**src/rtl/mdl_dmatiming_mc.sv**
```systemverilog
// mdl_dmatiming_mc: multi-channel round-robin DMA command timing sequencer
module mdl_dmatiming_mc #(
  parameter int CH = 2,
  parameter int ROT_LEN = 8,
  parameter int SAMPLE_PH = 3,
  parameter int ISSUE_PH = 6,
  parameter int CNT_W = 10,
  localparam int PW = $clog2(ROT_LEN),
  localparam int GW = $clog2(CH)
) (
  input  logic            i_MCLK,
  input  logic            i_SYS_RST_n,
  input  logic            i_CLK4M_PCEN_n,
  input  logic            i_SYNC,
  input  logic            i_ACC_ACT_n,
  input  logic            i_DMA_ACT,
  input  logic [2*CH-1:0] i_REQ_CMD,
  input  logic [CH-1:0]   i_LEN_LD,
  input  logic [CNT_W-1:0] i_LEN,
  output logic [PW-1:0]   o_PHASE,
  output logic            o_BR_START_n,
  output logic [CH-1:0]   o_CMD_ACK,
  output logic [GW-1:0]   o_GNT_CH,
  output logic            o_MSKADDR_INC,
  output logic            o_MSKREG_LD,
  output logic            o_DMADREG_BDHILO_LD,
  output logic [CH-1:0]   o_WORD_END,
  output logic [CH-1:0]   o_DMA_END
);
  typedef enum logic {OPEN, LOCK} lock_t;
  lock_t st, st_nx;
  logic en, at_s, at_i, ld0, found, dec;
  logic [GW-1:0] ptr, win, idx, s0_ch, s1_ch;
  logic [1:0] s0_cmd, s1_cmd;
  logic s0_v, s1_v;
  logic [CH-1:0] elig;
  logic [CNT_W-1:0] cnt [CH];

  assign en = ~i_CLK4M_PCEN_n;
  assign at_s = en && o_PHASE == PW'(SAMPLE_PH);
  assign at_i = en && o_PHASE == PW'(ISSUE_PH);
  assign ld0 = st == OPEN || !i_ACC_ACT_n;
  assign dec = at_i && s0_v && s0_cmd[0] && i_DMA_ACT;

  for (genvar c = 0; c < CH; c++) begin : g_ch
    assign elig[c] = i_REQ_CMD[2*c +: 2] == 2'b10 || (i_REQ_CMD[2*c] && cnt[c] != '0);
    assign o_DMA_END[c] = cnt[c] == '0;
  end

  // round-robin: first eligible channel after the last winner
  always_comb begin
    found = 1'b0;
    win = '0;
    idx = '0;
    for (int k = 1; k <= CH; k++) begin
      idx = GW'((int'(ptr) + k) % CH);
      if (!found && elig[idx]) begin
        found = 1'b1;
        win = idx;
      end
    end
  end

  always_ff @(posedge i_MCLK or negedge i_SYS_RST_n)
    if (!i_SYS_RST_n) st <= OPEN;
    else st <= st_nx;

  always_comb begin
    st_nx = st;
    if (at_s) st_nx = !i_ACC_ACT_n ? OPEN : (|elig ? st : LOCK);
  end

  always_ff @(posedge i_MCLK or negedge i_SYS_RST_n) begin
    if (!i_SYS_RST_n) begin
      o_PHASE <= '0;
      o_BR_START_n <= 1'b1;
      o_CMD_ACK <= '0;
      o_WORD_END <= '0;
      ptr <= GW'(CH - 1);
      s0_v <= 1'b0;
      s0_ch <= '0;
      s0_cmd <= '0;
      s1_v <= 1'b0;
      s1_ch <= '0;
      s1_cmd <= '0;
      for (int c = 0; c < CH; c++) cnt[c] <= '0;
    end else if (en) begin
      o_PHASE <= i_SYNC || o_PHASE == PW'(ROT_LEN - 1) ? '0 : o_PHASE + 1'b1;
      o_CMD_ACK <= '0;
      o_WORD_END <= '0;
      if (at_s) begin
        o_BR_START_n <= !(|elig && ld0);
        if (ld0) begin
          s0_v <= found;
          if (found) begin
            s0_ch <= win;
            s0_cmd <= i_REQ_CMD[2*win +: 2];
            ptr <= win;
            o_CMD_ACK[win] <= 1'b1;
          end
        end
      end
      if (at_i) begin
        s1_v <= s0_v && st == OPEN;
        s1_ch <= s0_ch;
        s1_cmd <= s0_cmd;
      end
      // a same-edge length load overrides the decrement
      for (int c = 0; c < CH; c++) begin
        if (dec && s0_ch == GW'(c)) o_WORD_END[c] <= 1'b1;
        if (i_LEN_LD[c]) cnt[c] <= i_LEN;
        else if (dec && s0_ch == GW'(c) && cnt[c] != '0) cnt[c] <= cnt[c] - 1'b1;
      end
    end
  end

  assign o_GNT_CH = s1_ch;
  assign o_MSKADDR_INC = s1_v && i_DMA_ACT && s1_cmd == 2'b10;
  assign o_DMADREG_BDHILO_LD = s1_v && i_DMA_ACT && s1_cmd[0];
  assign o_MSKREG_LD = o_MSKADDR_INC && o_PHASE == PW'(SAMPLE_PH);
endmodule

```
**config.mk**
```make
export PLATFORM = asap7
export DESIGN_NAME = mdl_dmatiming_mc
export DESIGN_NICKNAME = d
export VERILOG_FILES = /design/src/rtl/mdl_dmatiming_mc.sv
export SDC_FILE = /design/constraint.sdc
export NUM_CORES = 1
export LEC_CHECK = 0
export BUFFER_PORTS_ARGS = -buffer_cell BUFx2_ASAP7_75t_R
export CORE_MARGIN = 3
export CORE_UTILIZATION = 60
export CORNER = TC
export CTS_CLUSTER_DIAMETER = 50
export DETAILED_ROUTE_END_ITERATION = 7
export PLACE_DENSITY = 0.84
export SLEW_MARGIN = 10
export SYNTH_ARGS = -nofsm -noshare
export SYNTH_HDL_FRONTEND = slang
export SYNTH_SLANG_ARGS = --single-unit
```
**constraint.sdc**
```tcl
# times in ps, capacitances in fF
create_clock -name i_MCLK -period 400 [get_ports i_MCLK]
set_input_delay 60 -clock i_MCLK [delete_from_list [all_inputs] [get_ports i_MCLK]]
set_output_delay 60 -clock i_MCLK [all_outputs]
set_load 1 [all_outputs]
```
==> results of run 1 <==
metrics by stage:
| step | power, W | cells | hold slack [ps] |
|---|---|---|---|
| after CTS | 0.0003723 | 380 | 25.03 |
| after detailed placement | 0.0003046 | 372 | 57.07 |
| after floorplan | 0.0002743 | 292 | 33.33 |
| final | 0.0003721 | 380 | 26.59 |
| after global routing | 0.0003857 | 380 | 22.42 |
| after global placement | 0.0003014 | 372 | 56.31 |
final cells by class:
cell class / instances / share of cell area (%)
timing repair buffer: 37 / 6.731
tie: 38 / 4.104
tap: 54 / 3.888
clock buffer: 8 / 2.016
sequential: 38 / 35.57
inverter: 48 / 5.256
multi-input combinational: 157 / 42.44
cell families (layout without fill, tap and decap cells):
group | count (synthesis) | count (layout) | synth area share (%)
DFF | 38 | 38 | 41.55
AOI/OAI and AO/OA | 96 | 96 | 31.92
other | 1 | 38 | 0.1262
and+or+nand+nor | 61 | 61 | 17.66
buffers and inverters | 59 | 93 | 8.747
state kept, by name (all words and copies together), names as in the netlist, 2 cells and up:
register / flops
o_CMD_ACK: 2
s1_cmd: 2
o_PHASE: 3
o_WORD_END: 2
cnt: 20
s0_cmd: 2
placed cells by master, fill, tap and decap left out, types with 2 or more instances in the layout:
master                   synthesis  layout
AND2x2_ASAP7_75t_R               3       3
AND3x1_ASAP7_75t_R              16      16
AND4x1_ASAP7_75t_R               3       3
AND5x1_ASAP7_75t_R               2       2
AND5x2_ASAP7_75t_R               2       2
AO21x1_ASAP7_75t_R              26      26
AO221x1_ASAP7_75t_R              2       2
AO22x1_ASAP7_75t_R              13      13
AO22x2_ASAP7_75t_R              10      10
AO32x1_ASAP7_75t_R               4       4
AOI21x1_ASAP7_75t_R              9       9
AOI22x1_ASAP7_75t_R              5       5
BUFx2_ASAP7_75t_R                8      41
BUFx3_ASAP7_75t_R                2       2
DFFASRHQNx1_ASAP7_75t_R         38      38
INVx1_ASAP7_75t_R               47      47
NAND2x1_ASAP7_75t_R              8       8
NOR2x1_ASAP7_75t_R              10      10
OA211x2_ASAP7_75t_R              3       3
OA21x2_ASAP7_75t_R              12      12
OAI21x1_ASAP7_75t_R              9       9
OAI22x1_ASAP7_75t_R              2       2
OR2x2_ASAP7_75t_R                3       3
OR3x1_ASAP7_75t_R                5       5
OR4x1_ASAP7_75t_R                4       4
TIEHIx1_ASAP7_75t_R              1      38
worst reg2reg max path, stage delays in order (launching register included):
cell                     delay [ps]
DFFASRHQNx1_ASAP7_75t_R          89
INVx3_ASAP7_75t_R                17
OR4x1_ASAP7_75t_R                74
OR4x2_ASAP7_75t_R                83
NAND2x2_ASAP7_75t_R              37
AO22x2_ASAP7_75t_R               31
final timing paths:
| path | cells past startpoint | to | slack [ps] | from |
|---|---|---|---|---|
| worst max register to register | 5 | cnt[12]$_DFFE_PN0P_ | 54 | o_PHASE[0]$_DFFE_PN0N_ |
| worst min register to register | 1 | o_WORD_END[0]$_DFFE_PN0N_ | 55 | o_WORD_END[0]$_DFFE_PN0N_ |
| max in group asynchronous | 1 | o_BR_START_n$_DFFE_PN1P_ | 292 | i_SYS_RST_n |
| worst max-delay path | 5 | cnt[12]$_DFFE_PN0P_ | 54 | o_PHASE[0]$_DFFE_PN0N_ |
| worst min-delay path | 2 | st$_DFFE_PN0P_ | 27 | i_ACC_ACT_n |
| min in group asynchronous | 1 | o_PHASE[2]$_DFFE_PN0N_ | 30 | i_SYS_RST_n |
per-layer routing:
layer / GRT usage [%] / part of all wire, % / up-vias
M1: - / - / 1003
M6: 0 / 0 / 0
M4: 2.479 / 11 / 29
M3: 9.997 / 50 / 155
M2: 9.975 / 35 / 1435
M5: 1.481 / 3.6 / 0
M7: 0 / 0 / -
power breakdown:
| part | internal (W) | switching (W) | total [W] | leakage [nW] |
|---|---|---|---|---|
| combinational | 0.0000612 | 0.0000625 | 0.000124 | 18.2 |
| clock | 0.0000339 | 0.0000368 | 0.0000707 | 0.955 |
| sequential | 0.000141 | 0.0000367 | 0.000178 | 6.49 |
==> summary.md, run 1 <==
| Metric | Value |
|---|---|
| Number of standard-cell rows in the floorplan | 27 |
| Buffers plus inverters on the worst setup path | 1 |
| Final-layout setup total negative slack | 0 ps |
| Wirelength per Cell | 1.955 um |
| Pin count of the biggest net entering global routing | 39 |
| Overflow left after global routing | 0 |
| Cell area after placement | ~40 um2 |
| Top cells by instance count after synthesis | 47 x INVx1_ASAP7_75t_R, 38 x DFFASRHQNx1_ASAP7_75t_R, 26 x AO21x1_ASAP7_75t_R |
| CTS H-Tree Depth | 2 |
| Inserted Clock Buffers | 5 |
| Number of pins with negative max-slew slack in the final report | 0 |
| Main synth FF type | DFFASRHQNx1_ASAP7_75t_R |
| Footprint of the flip-flops and latches | 14.41 um2 |
| Max-cap violations | 0 |
| Power per unit of standard cell area | 9188 nW/um2 |
| CP max stage delay | between 80 and 90 ps |
| Effective utilization at floorplan | 62.91% |
| Async set-or-reset flop fraction in the synthesized netlist | 100.0% |
| Ant diodes | 0 |
| Vias per cell | ~6.9 |
| Cell chain of the critical path | INVx3, OR4x1, OR4x2, NAND2x2, AO22x2 |
| Cell count after synthesis | between 200 and 300 |
| Area share of the largest cell type after synthesis | 41.55% |
| Final Cell Area | around 41 um2 |
| Final nets | 347 |
| Class of the most critical setup path | reg2reg |
| Worst-Skew Late Latency | 54 ps |
| Netlist area before placement | roughly 35 um2 |
| Routability cong. | 0.5449 |
| Sequential-to-total area share from yosys stat | 41.55% |
| Die Footprint | 185.0 um2 |
| Via count of the first global-routing pass | about 2400 |
| Clock period minus worst slack | 345.8 ps |
| Leak | 25.70 nW |
| Transition time of the tightest slew-check pin | 168.6 ps |
| Detail Route Antenna Nets | 0 |
| Number of detailed-routing iterations run before antenna repair | 4 |
| DRC marker count from the first detailed-route iteration | 118 |
| Layout-stage area growth over the synthesis result | 16.82% |
| IO Pins | 36 |
| Top delay family on crit path | simple AND/OR/NAND/NOR gates |
| Class of the worst hold path | in2reg |
| Core box area | 55.11 um2 |
| Sink Count | 38 |
| First-pass GRT wire length | 1164 um |
| Core utilization of the finished layout | 73.49% |
| # fillers | 320 |
| M3 wire len | roughly 370 um |
| Worst slack after detailed placement | approximately 64 ps |
| CTS tree | done |
| Post-CTS setup buffer count | 0 |
| Multi-input combinational cell area | 17.19 um2 |
| Count of vias placed by the detailed router | 2622 |
| Capturing element type of the critical path | flop |
| CTS Root Cell | BUFx2_ASAP7_75t_R |
| Overall routed net length | 743 um |
| Setup repair after global routing missed its margin | no |
| Post-Syn Area per Cell | 0.1360 um2 |
| Final setup margin | between 50 and 60 ps |
| Number of I/O port buffers | 35 |
| Routed length on M2 | 258 um |
| CTS clock-pin slew for the worst setup and hold paths | 34 ps |
| VDD IR max | about 1.7 mV |
| Post-route clock skew | about 4.7 ps |
| M4 routed wirelength | 83 um |
| Seq cells post-synth | 38 |
| Status | completed |
| Die Ht | 13.60 um |
| DR DRC count | 0 |
| Worst Path Max Fanout | 12 |
| Synth area leaders | DFFASRHQNx1_ASAP7_75t_R 42%, AO21x1_ASAP7_75t_R 6.6%, INVx1_ASAP7_75t_R 5.9%, AO22x1_ASAP7_75t_R 4.9%, AO22x2_ASAP7_75t_R 4.2% |
| Worst-case headroom to the max-slew limit | 47.31% |
| Top-count cell post-synth | INVx1_ASAP7_75t_R |
| Cell with the largest stage delay on the worst path | DFFASRHQNx1_ASAP7_75t_R |
| Global-route total usage across every layer | between 4 and 5% |
| Number of cells upsized or downsized after cts | 0 |
| Yosys warning total | 1 |
| Die X | 13.60 um |
| Post-route clock period utilization | 86.45% |
| Number of buffers inserted by hold repair at cts | 0 |
| Worst path arrival time | between 300 and 400 ps |
| CP startpoint kind | flop |
| Fraction of final layout cells with drive strength greater than 1 | around 25% |
| Final setup vio count | 0 |
| Cell accounting for the most synthesized area | DFFASRHQNx1_ASAP7_75t_R |
| Final HPWL from detailed placement | 583.6 um |
| Final hold violation count | 0 |
| Netlist cell types | 34 |
| Critical path required time | between 400 and 500 ps |
| Number of buffers on the longest clock path | 2 |
| Maximum clock rate | 2892 MHz |
(Power assumes the default switching activity.)
==> inputs of run 2 (changes only) <==
CORE_UTILIZATION = 58   (was 60)
PLACE_DENSITY = 0.82   (was 0.84)
clock period = 340 ps   (was 400 ps; I/O delays follow)
==> summary.md, run 2 (synthesized netlist as in run 1, its figures left out) <==
| Metric | Value |
|---|---|
| Status | completed |
| Transition time of the tightest slew-check pin | 172.0 ps (+3.339 ps) |
| Leak | 26.12 nW (+1.7%) |
| Largest registers | cnt x20, o_PHASE x3 |
| Final setup vio count | 0 (unchanged) |
| Most frequent cells in the layout | 47 x INVx1_ASAP7_75t_R, 41 x BUFx2_ASAP7_75t_R, 38 x DFFASRHQNx1_ASAP7_75t_R, 38 x TIEHIx1_ASAP7_75t_R, 26 x AO21x1_ASAP7_75t_R |
| First-pass GRT wire length | 1181 um (+1.5%) |
| CTS Root Cell | BUFx2_ASAP7_75t_R |
| Capturing element type of the critical path | flop |
| Power share of the combinational group | 33.8% (+0.6 points) |
| Final setup margin | 39.89 ps (-14.29 ps) |
| Pin count of the biggest net entering global routing | 39 (unchanged) |
| Part of the total power dissipated in sequential elements | 47.4% (-0.4 points) |
| Post-route clock skew | 5.504 ps (+0.7789 ps) |
| Total internal power | 0.0002788 W (+18%) |
| IO Pins | 36 (unchanged) |
| Worst slack after detailed placement | 47.66 ps (-16.45 ps) |
| M3 wire len | 330 um (-11%) |
| Final nets | 350 (+0.86%) |
| Class of the most critical setup path | reg2reg |
| Die Ht | 13.73 um (+0.96%) |
| Fraction of final layout cells with drive strength greater than 1 | 25.84% (+0.68 points) |
| Final Cell Area | 40.77 um2 (+0.65%) |
| Final-layout setup total negative slack | 0 ps (unchanged) |
| VDD IR max | 2.653 mV (+54%) |
| Worst Path Max Fanout | 12 (unchanged) |
| Clock period minus worst slack | 300.1 ps (-45.71 ps) |
| Cells on worst reg2reg path | 5 (unchanged) |
| DR DRC count | 0 (unchanged) |
| Max-cap violations | 0 (unchanged) |
| Clock Power Share | 18.8% (-0.2 points) |
| Worst-Skew Late Latency | 52 ps (-2 ps) |
| Most common library cell in the layout ignoring fill and taps | INVx1_ASAP7_75t_R |
| Count of vias placed by the detailed router | 2644 (+0.84%) |
| Worst-case headroom to the max-slew limit | 46.26% (-1.0 points) |
| Worst path arrival time | 337 ps (-47 ps) |
| Overall routed net length | 739 um (-0.54%) |
| Number of standard-cell rows in the floorplan | 27 (unchanged) |
| Cell area after placement | 39.95 um2 (+0.66%) |
| DRC marker count from the first detailed-route iteration | 57 (-52%) |
| Final hold violation count | 0 (unchanged) |
| Global-route total usage across every layer | 4.705% (-0.23 points) |
| Power per unit of standard cell area | 10690 nW/um2 (+16%) |
| Die X | 13.73 um (+0.96%) |
| Switching part of the total | 36.00% (-0.53 points) |
| Number of buffers on the longest clock path | 2 (unchanged) |
| Sink Count | 38 (unchanged) |
| Number of I/O port buffers | 35 (unchanged) |
| # placed instances | 375 (+0.81%) |
| Post-CTS setup buffer count | 0 (unchanged) |
| Detail Route Antenna Nets | 0 (unchanged) |
| Routed length on M2 | 253 um (-1.9%) |
| Number of cells upsized or downsized after cts | 0 (unchanged) |
| Hold Path Cell Cnt | 2 (unchanged) |
| Hold slack | 19.75 ps (-6.841 ps) |
| Post-route insts no fill | 383 (+0.79%) |
| CTS clock-pin slew for the worst setup and hold paths | 33 ps (about the same) |
| Net load switching power | 0.0001568 W (+15%) |
| Class of the worst hold path | in2reg |
| Number of pins with negative max-slew slack in the final report | 0 (unchanged) |
| Largest reg by FF count | cnt |
| CTS tree | done |
| Core box area | 55.90 um2 (+1.4%) |
| Effective utilization at floorplan | 62.02% (-0.89 points) |
| Die Footprint | 188.5 um2 (+1.9%) |
| Inserted Clock Buffers | 5 (unchanged) |
| CTS H-Tree Depth | 2 (unchanged) |
| Post-route clock period utilization | 88.27% (+1.8 points) |
| Number of buffers inserted by hold repair at cts | 0 (unchanged) |
| Max reg flops | 20 (unchanged) |
| Vias per cell | 6.903 (about the same) |
| Ant diodes | 0 (unchanged) |
| Maximum clock rate | 3332 MHz (+15%) |
| M4 routed wirelength | 107 um (+29%) |
| Number of detailed-routing iterations run before antenna repair | 4 (unchanged) |
| Overflow left after global routing | 0 (unchanged) |
| Setup repair after global routing missed its margin | no |
| Wirelength per Cell | 1.930 um (-1.3%) |
| Via count of the first global-routing pass | 2401 (+0.63%) |
| Layout-stage area growth over the synthesis result | 17.58% |
| Critical path required time | 377 ps (-61 ps) |
| Routability cong. | 0.5637 (+3.5%) |
| CP startpoint kind | flop |
| Final HPWL from detailed placement | 581.4 um (-0.38%) |
run 2: worst paths after layout:
kind / start / end / slack, ps
max: cnt[15]$_DFFE_PN0P_ / cnt[12]$_DFFE_PN0P_ / 40
min: i_ACC_ACT_n / st$_DFFE_PN0P_ / 20
max reg2reg: cnt[15]$_DFFE_PN0P_ / cnt[12]$_DFFE_PN0P_ / 40
min reg2reg: o_WORD_END[1]$_DFFE_PN0N_ / o_WORD_END[1]$_DFFE_PN0N_ / 55
max in group asynchronous: i_SYS_RST_n / o_BR_START_n$_DFFE_PN1P_ / 234
min in group asynchronous: i_SYS_RST_n / cnt[1]$_DFFE_PN0P_ / 22
run 2: area by class of cell:
type	count	area [um2]
multi-input cells	157	17.19
fillers	318	15.13
flip-flops and latches	38	14.41
repair buffers	40	2.989
inverters	48	2.129
tie cells	38	1.662
well taps	54	1.575
clock buffers	8	0.8165
run 2: worst max-delay path, stage by stage, from the launching register on:
cell                     delay [ps]
DFFASRHQNx1_ASAP7_75t_R          82
AND5x2_ASAP7_75t_R               44
AND4x2_ASAP7_75t_R               24
OR4x2_ASAP7_75t_R                67
NAND2x2_ASAP7_75t_R              36
AO22x2_ASAP7_75t_R               30
run 2: layer usage:
metal | track usage [%] | part of all wire (%) | up-vias
M1 | - | - | 1009
M2 | 10.29 | 34 | 1389
M3 | 8.547 | 45 | 211
M4 | 1.998 | 14 | 35
M5 | 2.218 | 6.5 | 0
M6 | 0 | 0 | 0
M7 | 0 | 0 | -
run 2: per-stage QoR:
stage / power [W] / utilization [%]
floorplan: 0.0003227 / -
finish: 0.0004356 / 72.93
global placement: 0.0003546 / 71.47
CTS: 0.0004373 / 72.93
detailed placement: 0.0003581 / 71.47
global route: 0.0004526 / 72.93
run 2: power by group through the flow:
| stage | registers [W] | logic [W] | clock network [W] |
|---|---|---|---|
| finish | 0.000207 | 0.000147 | 0.0000818 |
| detailed placement | 0.000210 | 0.000148 | 0 |
| global placement | 0.000209 | 0.000145 | 0 |
| floorplan | 0.000205 | 0.000118 | 0 |
| global route | 0.000209 | 0.000156 | 0.0000867 |
| CTS | 0.000206 | 0.000148 | 0.0000828 |
==> inputs of run 3 (changes only) <==
ABC_AREA = 1   (was unset)
PLACE_DENSITY = 0.81   (was 0.82)
==> summary.md, run 3 <==
| Metric | Value |
|---|---|
| Capturing element type of the critical path | output port |
| Number of pins with negative max-slew slack in the final report | 0 (unchanged) |
| Inserted Clock Buffers | 5 (unchanged) |
| Fraction of final layout cells with drive strength greater than 1 | 30.37% (+4.5 points) |
| Die Footprint | 191.9 um2 (+1.8%) |
| First-pass GRT wire length | 1088 um (-7.9%) |
| Cell count after synthesis | 271 (+6.3%) |
| Worst Path Max Fanout | 4 (-8) |
| Detail Route Antenna Nets | 0 (unchanged) |
| Top cells by instance count after synthesis | 41 x INVx1_ASAP7_75t_R, 38 x DFFASRHQNx1_ASAP7_75t_R, 35 x NAND2x1_ASAP7_75t_R |
| Top-count cell post-synth | INVx1_ASAP7_75t_R |
| Post-route clock period utilization | 95.31% (+7.0 points) |
| Max-cap violations | 0 (unchanged) |
| Number of detailed-routing iterations run before antenna repair | 6 (+2) |
| Number of buffers on the longest clock path | 2 (unchanged) |
| Final setup vio count | 0 (unchanged) |
| Ant diodes | 0 (unchanged) |
| CP startpoint kind | flop |
| Number of buffers inserted by hold repair at cts | 0 (unchanged) |
| Yosys warning total | 1 (unchanged) |
| Transition time of the tightest slew-check pin | 89.27 ps (-82.69 ps) |
| Core box area | 59.19 um2 (+5.9%) |
| Max reg flops | 20 (unchanged) |
| Overflow left after global routing | 0 (unchanged) |
| Number of standard-cell rows in the floorplan | 28 (+3.7%) |
| VDD IR max | 2.386 mV (-10%) |
| Global-route total usage across every layer | 4.310% (-0.40 points) |
| Footprint of the flip-flops and latches | 14.41 um2 (unchanged) |
| Vias per cell | 6.067 (-12%) |
| Worst-case headroom to the max-slew limit | 72.10% (+26 points) |
| # fillers | 330 (+3.8%) |
| Post-CTS setup buffer count | 0 (unchanged) |
| Post-Syn Area per Cell | 0.1320 um2 (-2.9%) |
| Number of I/O port buffers | 35 (unchanged) |
| Maximum clock rate | 3086 MHz (-7.4%) |
| Worst slack after detailed placement | 23.72 ps (-23.94 ps) |
| Overall routed net length | 676 um (-8.5%) |
| Netlist cell types | 28 (-18%) |
| Setup repair after global routing missed its margin | no |
| Top delay family on crit path | simple AND/OR/NAND/NOR gates |
| CTS Root Cell | BUFx2_ASAP7_75t_R |
| Core utilization of the finished layout | 70.79% (-2.1 points) |
| Leak | 27.87 nW (+6.7%) |
| Main synth FF type | DFFASRHQNx1_ASAP7_75t_R |
| Power per unit of standard cell area | 9377 nW/um2 (-12%) |
| Effective utilization at floorplan | 60.44% (-1.6 points) |
| Final HPWL from detailed placement | 550.4 um (-5.3%) |
| Async set-or-reset flop fraction in the synthesized netlist | 100.0% (unchanged) |
| Post-route insts no fill | 405 (+5.7%) |
| # placed instances | 399 (+6.4%) |
| Die Ht | 13.85 um (+0.90%) |
| Post-route clock skew | 5.424 ps (-0.08054 ps) |
| Hold slack | 3.116 ps (-16.63 ps) |
| Cell chain of the critical path | NAND2x1, NOR2x1, NAND3x1, BUFx3, INVx1, BUFx2 |
| Most common library cell in the layout ignoring fill and taps | INVx1_ASAP7_75t_R |
| Synth area leaders | DFFASRHQNx1_ASAP7_75t_R 40%, NAND2x1_ASAP7_75t_R 8.6%, OA21x2_ASAP7_75t_R 6.8%, AO21x1_ASAP7_75t_R 6.4%, OAI21x1_ASAP7_75t_R 5.9% |
| Final nets | 372 (+6.3%) |
| Netlist area before placement | 35.78 um2 (+3.2%) |
| Wirelength per Cell | 1.669 um (-13%) |
| CP max stage delay | 80 ps (-2 ps) |
| Pin count of the biggest net entering global routing | 21 (-46%) |
| Cell with the largest stage delay on the worst path | DFFASRHQNx1_ASAP7_75t_R |
| Layout-stage area growth over the synthesis result | 17.12% |
| Sequential-to-total area share from yosys stat | 40.26% (-1.3 points) |
| Die X | 13.85 um (+0.90%) |
| Buffers plus inverters on the worst setup path | 3 (+3) |
| Routability cong. | 0.5443 (-3.4%) |
| Final-layout setup total negative slack | 0 ps (unchanged) |
| Sink Count | 38 (unchanged) |
| Largest reg by FF count | cnt |
| Largest registers | cnt x20, o_PHASE x3 |
| Area share of the largest cell type after synthesis | 40.26% (-1.3 points) |
| Class of the worst hold path | in2async |
| IO Pins | 36 (unchanged) |
| CTS tree | done |
| Worst path arrival time | 273 ps (-64 ps) |
| Cell accounting for the most synthesized area | DFFASRHQNx1_ASAP7_75t_R |
| CTS clock-pin slew for the worst setup and hold paths | 33 ps (about the same) |
| Final hold violation count | 0 (unchanged) |
| Count of vias placed by the detailed router | 2457 (-7.1%) |
| Clock period minus worst slack | 324.1 ps (+23.95 ps) |
| Number of cells upsized or downsized after cts | 0 (unchanged) |
| Via count of the first global-routing pass | 2289 (-4.7%) |
| Most frequent cells in the layout | 41 x INVx1_ASAP7_75t_R, 40 x BUFx2_ASAP7_75t_R, 38 x DFFASRHQNx1_ASAP7_75t_R, 38 x TIEHIx1_ASAP7_75t_R, 35 x NAND2x1_ASAP7_75t_R |
| DR DRC count | 0 (unchanged) |
| Multi-input combinational cell area | 18.14 um2 (+5.5%) |
| Status | completed |
| Class of the most critical setup path | reg2out |
| Worst-Skew Late Latency | 52 ps (about the same) |
| Final setup margin | 15.94 ps (-23.95 ps) |
| Seq cells post-synth | 38 (unchanged) |
| CTS H-Tree Depth | 2 (unchanged) |
| DRC marker count from the first detailed-route iteration | 55 (-3.5%) |
| Critical path required time | 289 ps (-88 ps) |
==> run 3: changes by cell type in the layout (fill, tap and decap cells not counted), moves of 4 or more <==
cell and change:
AO32x1_ASAP7_75t_R -4, NAND2x1_ASAP7_75t_R +27, NOR2x1_ASAP7_75t_R +8, INVx1_ASAP7_75t_R -6
OAI21x1_ASAP7_75t_R +9, AO22x1_ASAP7_75t_R -10, OA21x2_ASAP7_75t_R +12, AND2x2_ASAP7_75t_R +11
OR4x1_ASAP7_75t_R -4, AO22x2_ASAP7_75t_R -10, AND3x1_ASAP7_75t_R -10, XOR2x2_ASAP7_75t_R +5
INVx2_ASAP7_75t_R +4, OR3x1_ASAP7_75t_R -5
==> run 3: cell families after synthesis <==
kind of cell	Yosys count	synth area share [%]
other	1	0.1222
buffers and inverters	54	8.924
AO/OA/AOI/OAI	86	25.47
AND/OR/NAND/NOR	86	22.53
XOR/XNOR	6	2.689
flip-flops	38	40.26
==> run 3: worst register-to-register path, delay by kind of cell, from the launching register on <==
| family | cells | stage delay (ps) |
|---|---|---|
| AND/OR/NAND/NOR | 4 | 135 |
| flip-flops | 1 | 81 |
| AO/OA/AOI/OAI | 3 | 82 |
==> run 3: worst paths after layout <==
path,from,end,slack (ps),cells after the start
worst max register to register,cnt[0]$_DFFE_PN0P_,s0_ch$_DFFE_PN0P_,24,7
worst min-delay path,i_SYS_RST_n,cnt[11]$_DFFE_PN0P_,3,1
min in group i_MCLK,i_LEN[8],cnt[8]$_DFFE_PN0P_,19,3
max in group asynchronous,i_SYS_RST_n,s0_v$_DFFE_PN0P_,250,2
worst min register to register,o_CMD_ACK[1]$_DFFE_PN0N_,o_CMD_ACK[1]$_DFFE_PN0N_,57,1
worst max-delay path,cnt[15]$_DFFE_PN0P_,o_DMA_END[0],16,6
==> run 3: power by group <==
group	total (W)	internal, W	switching (W)
combinational	0.000143	0.0000710	0.0000717
clock	0.0000643	0.0000249	0.0000394
sequential	0.000186	0.000156	0.0000301
total	0.000393	0.000252	0.000141
==> run 3: metal layers <==
layer | part of all wire, % | wire length [um] | vias to the layer above | track usage (%)
M1 | - | - | 983 | -
M2 | 35 | 234 | 1305 | 9.146
M3 | 46 | 312 | 126 | 7.997
M4 | 11 | 76 | 41 | 1.463
M5 | 7.5 | 51 | 2 | 2.497
M6 | 0 | 0 | 0 | 0
M7 | 0 | 0 | - | 0
==> run 3: layout make-up <==
| cell class | count | share of cell area (%) |
|---|---|---|
| well taps | 56 | 3.897 |
| repair buffers | 42 | 7.829 |
| clock buffers | 6 | 1.287 |
| inverters | 47 | 5.358 |
| multi-input cells | 178 | 43.28 |
| flip-flops and latches | 38 | 34.38 |
| tie cells | 38 | 3.967 |
==> run 3: stage by stage <==
stage / instance area [um2] / power, W
detailed placement: 41.36 / 0.0003328
floorplan: 37.40 / 0.0003058
CTS: 41.90 / 0.0003955
global route: 41.90 / 0.0004081
global placement: 41.36 / 0.0003305
finish: 41.90 / 0.0003929
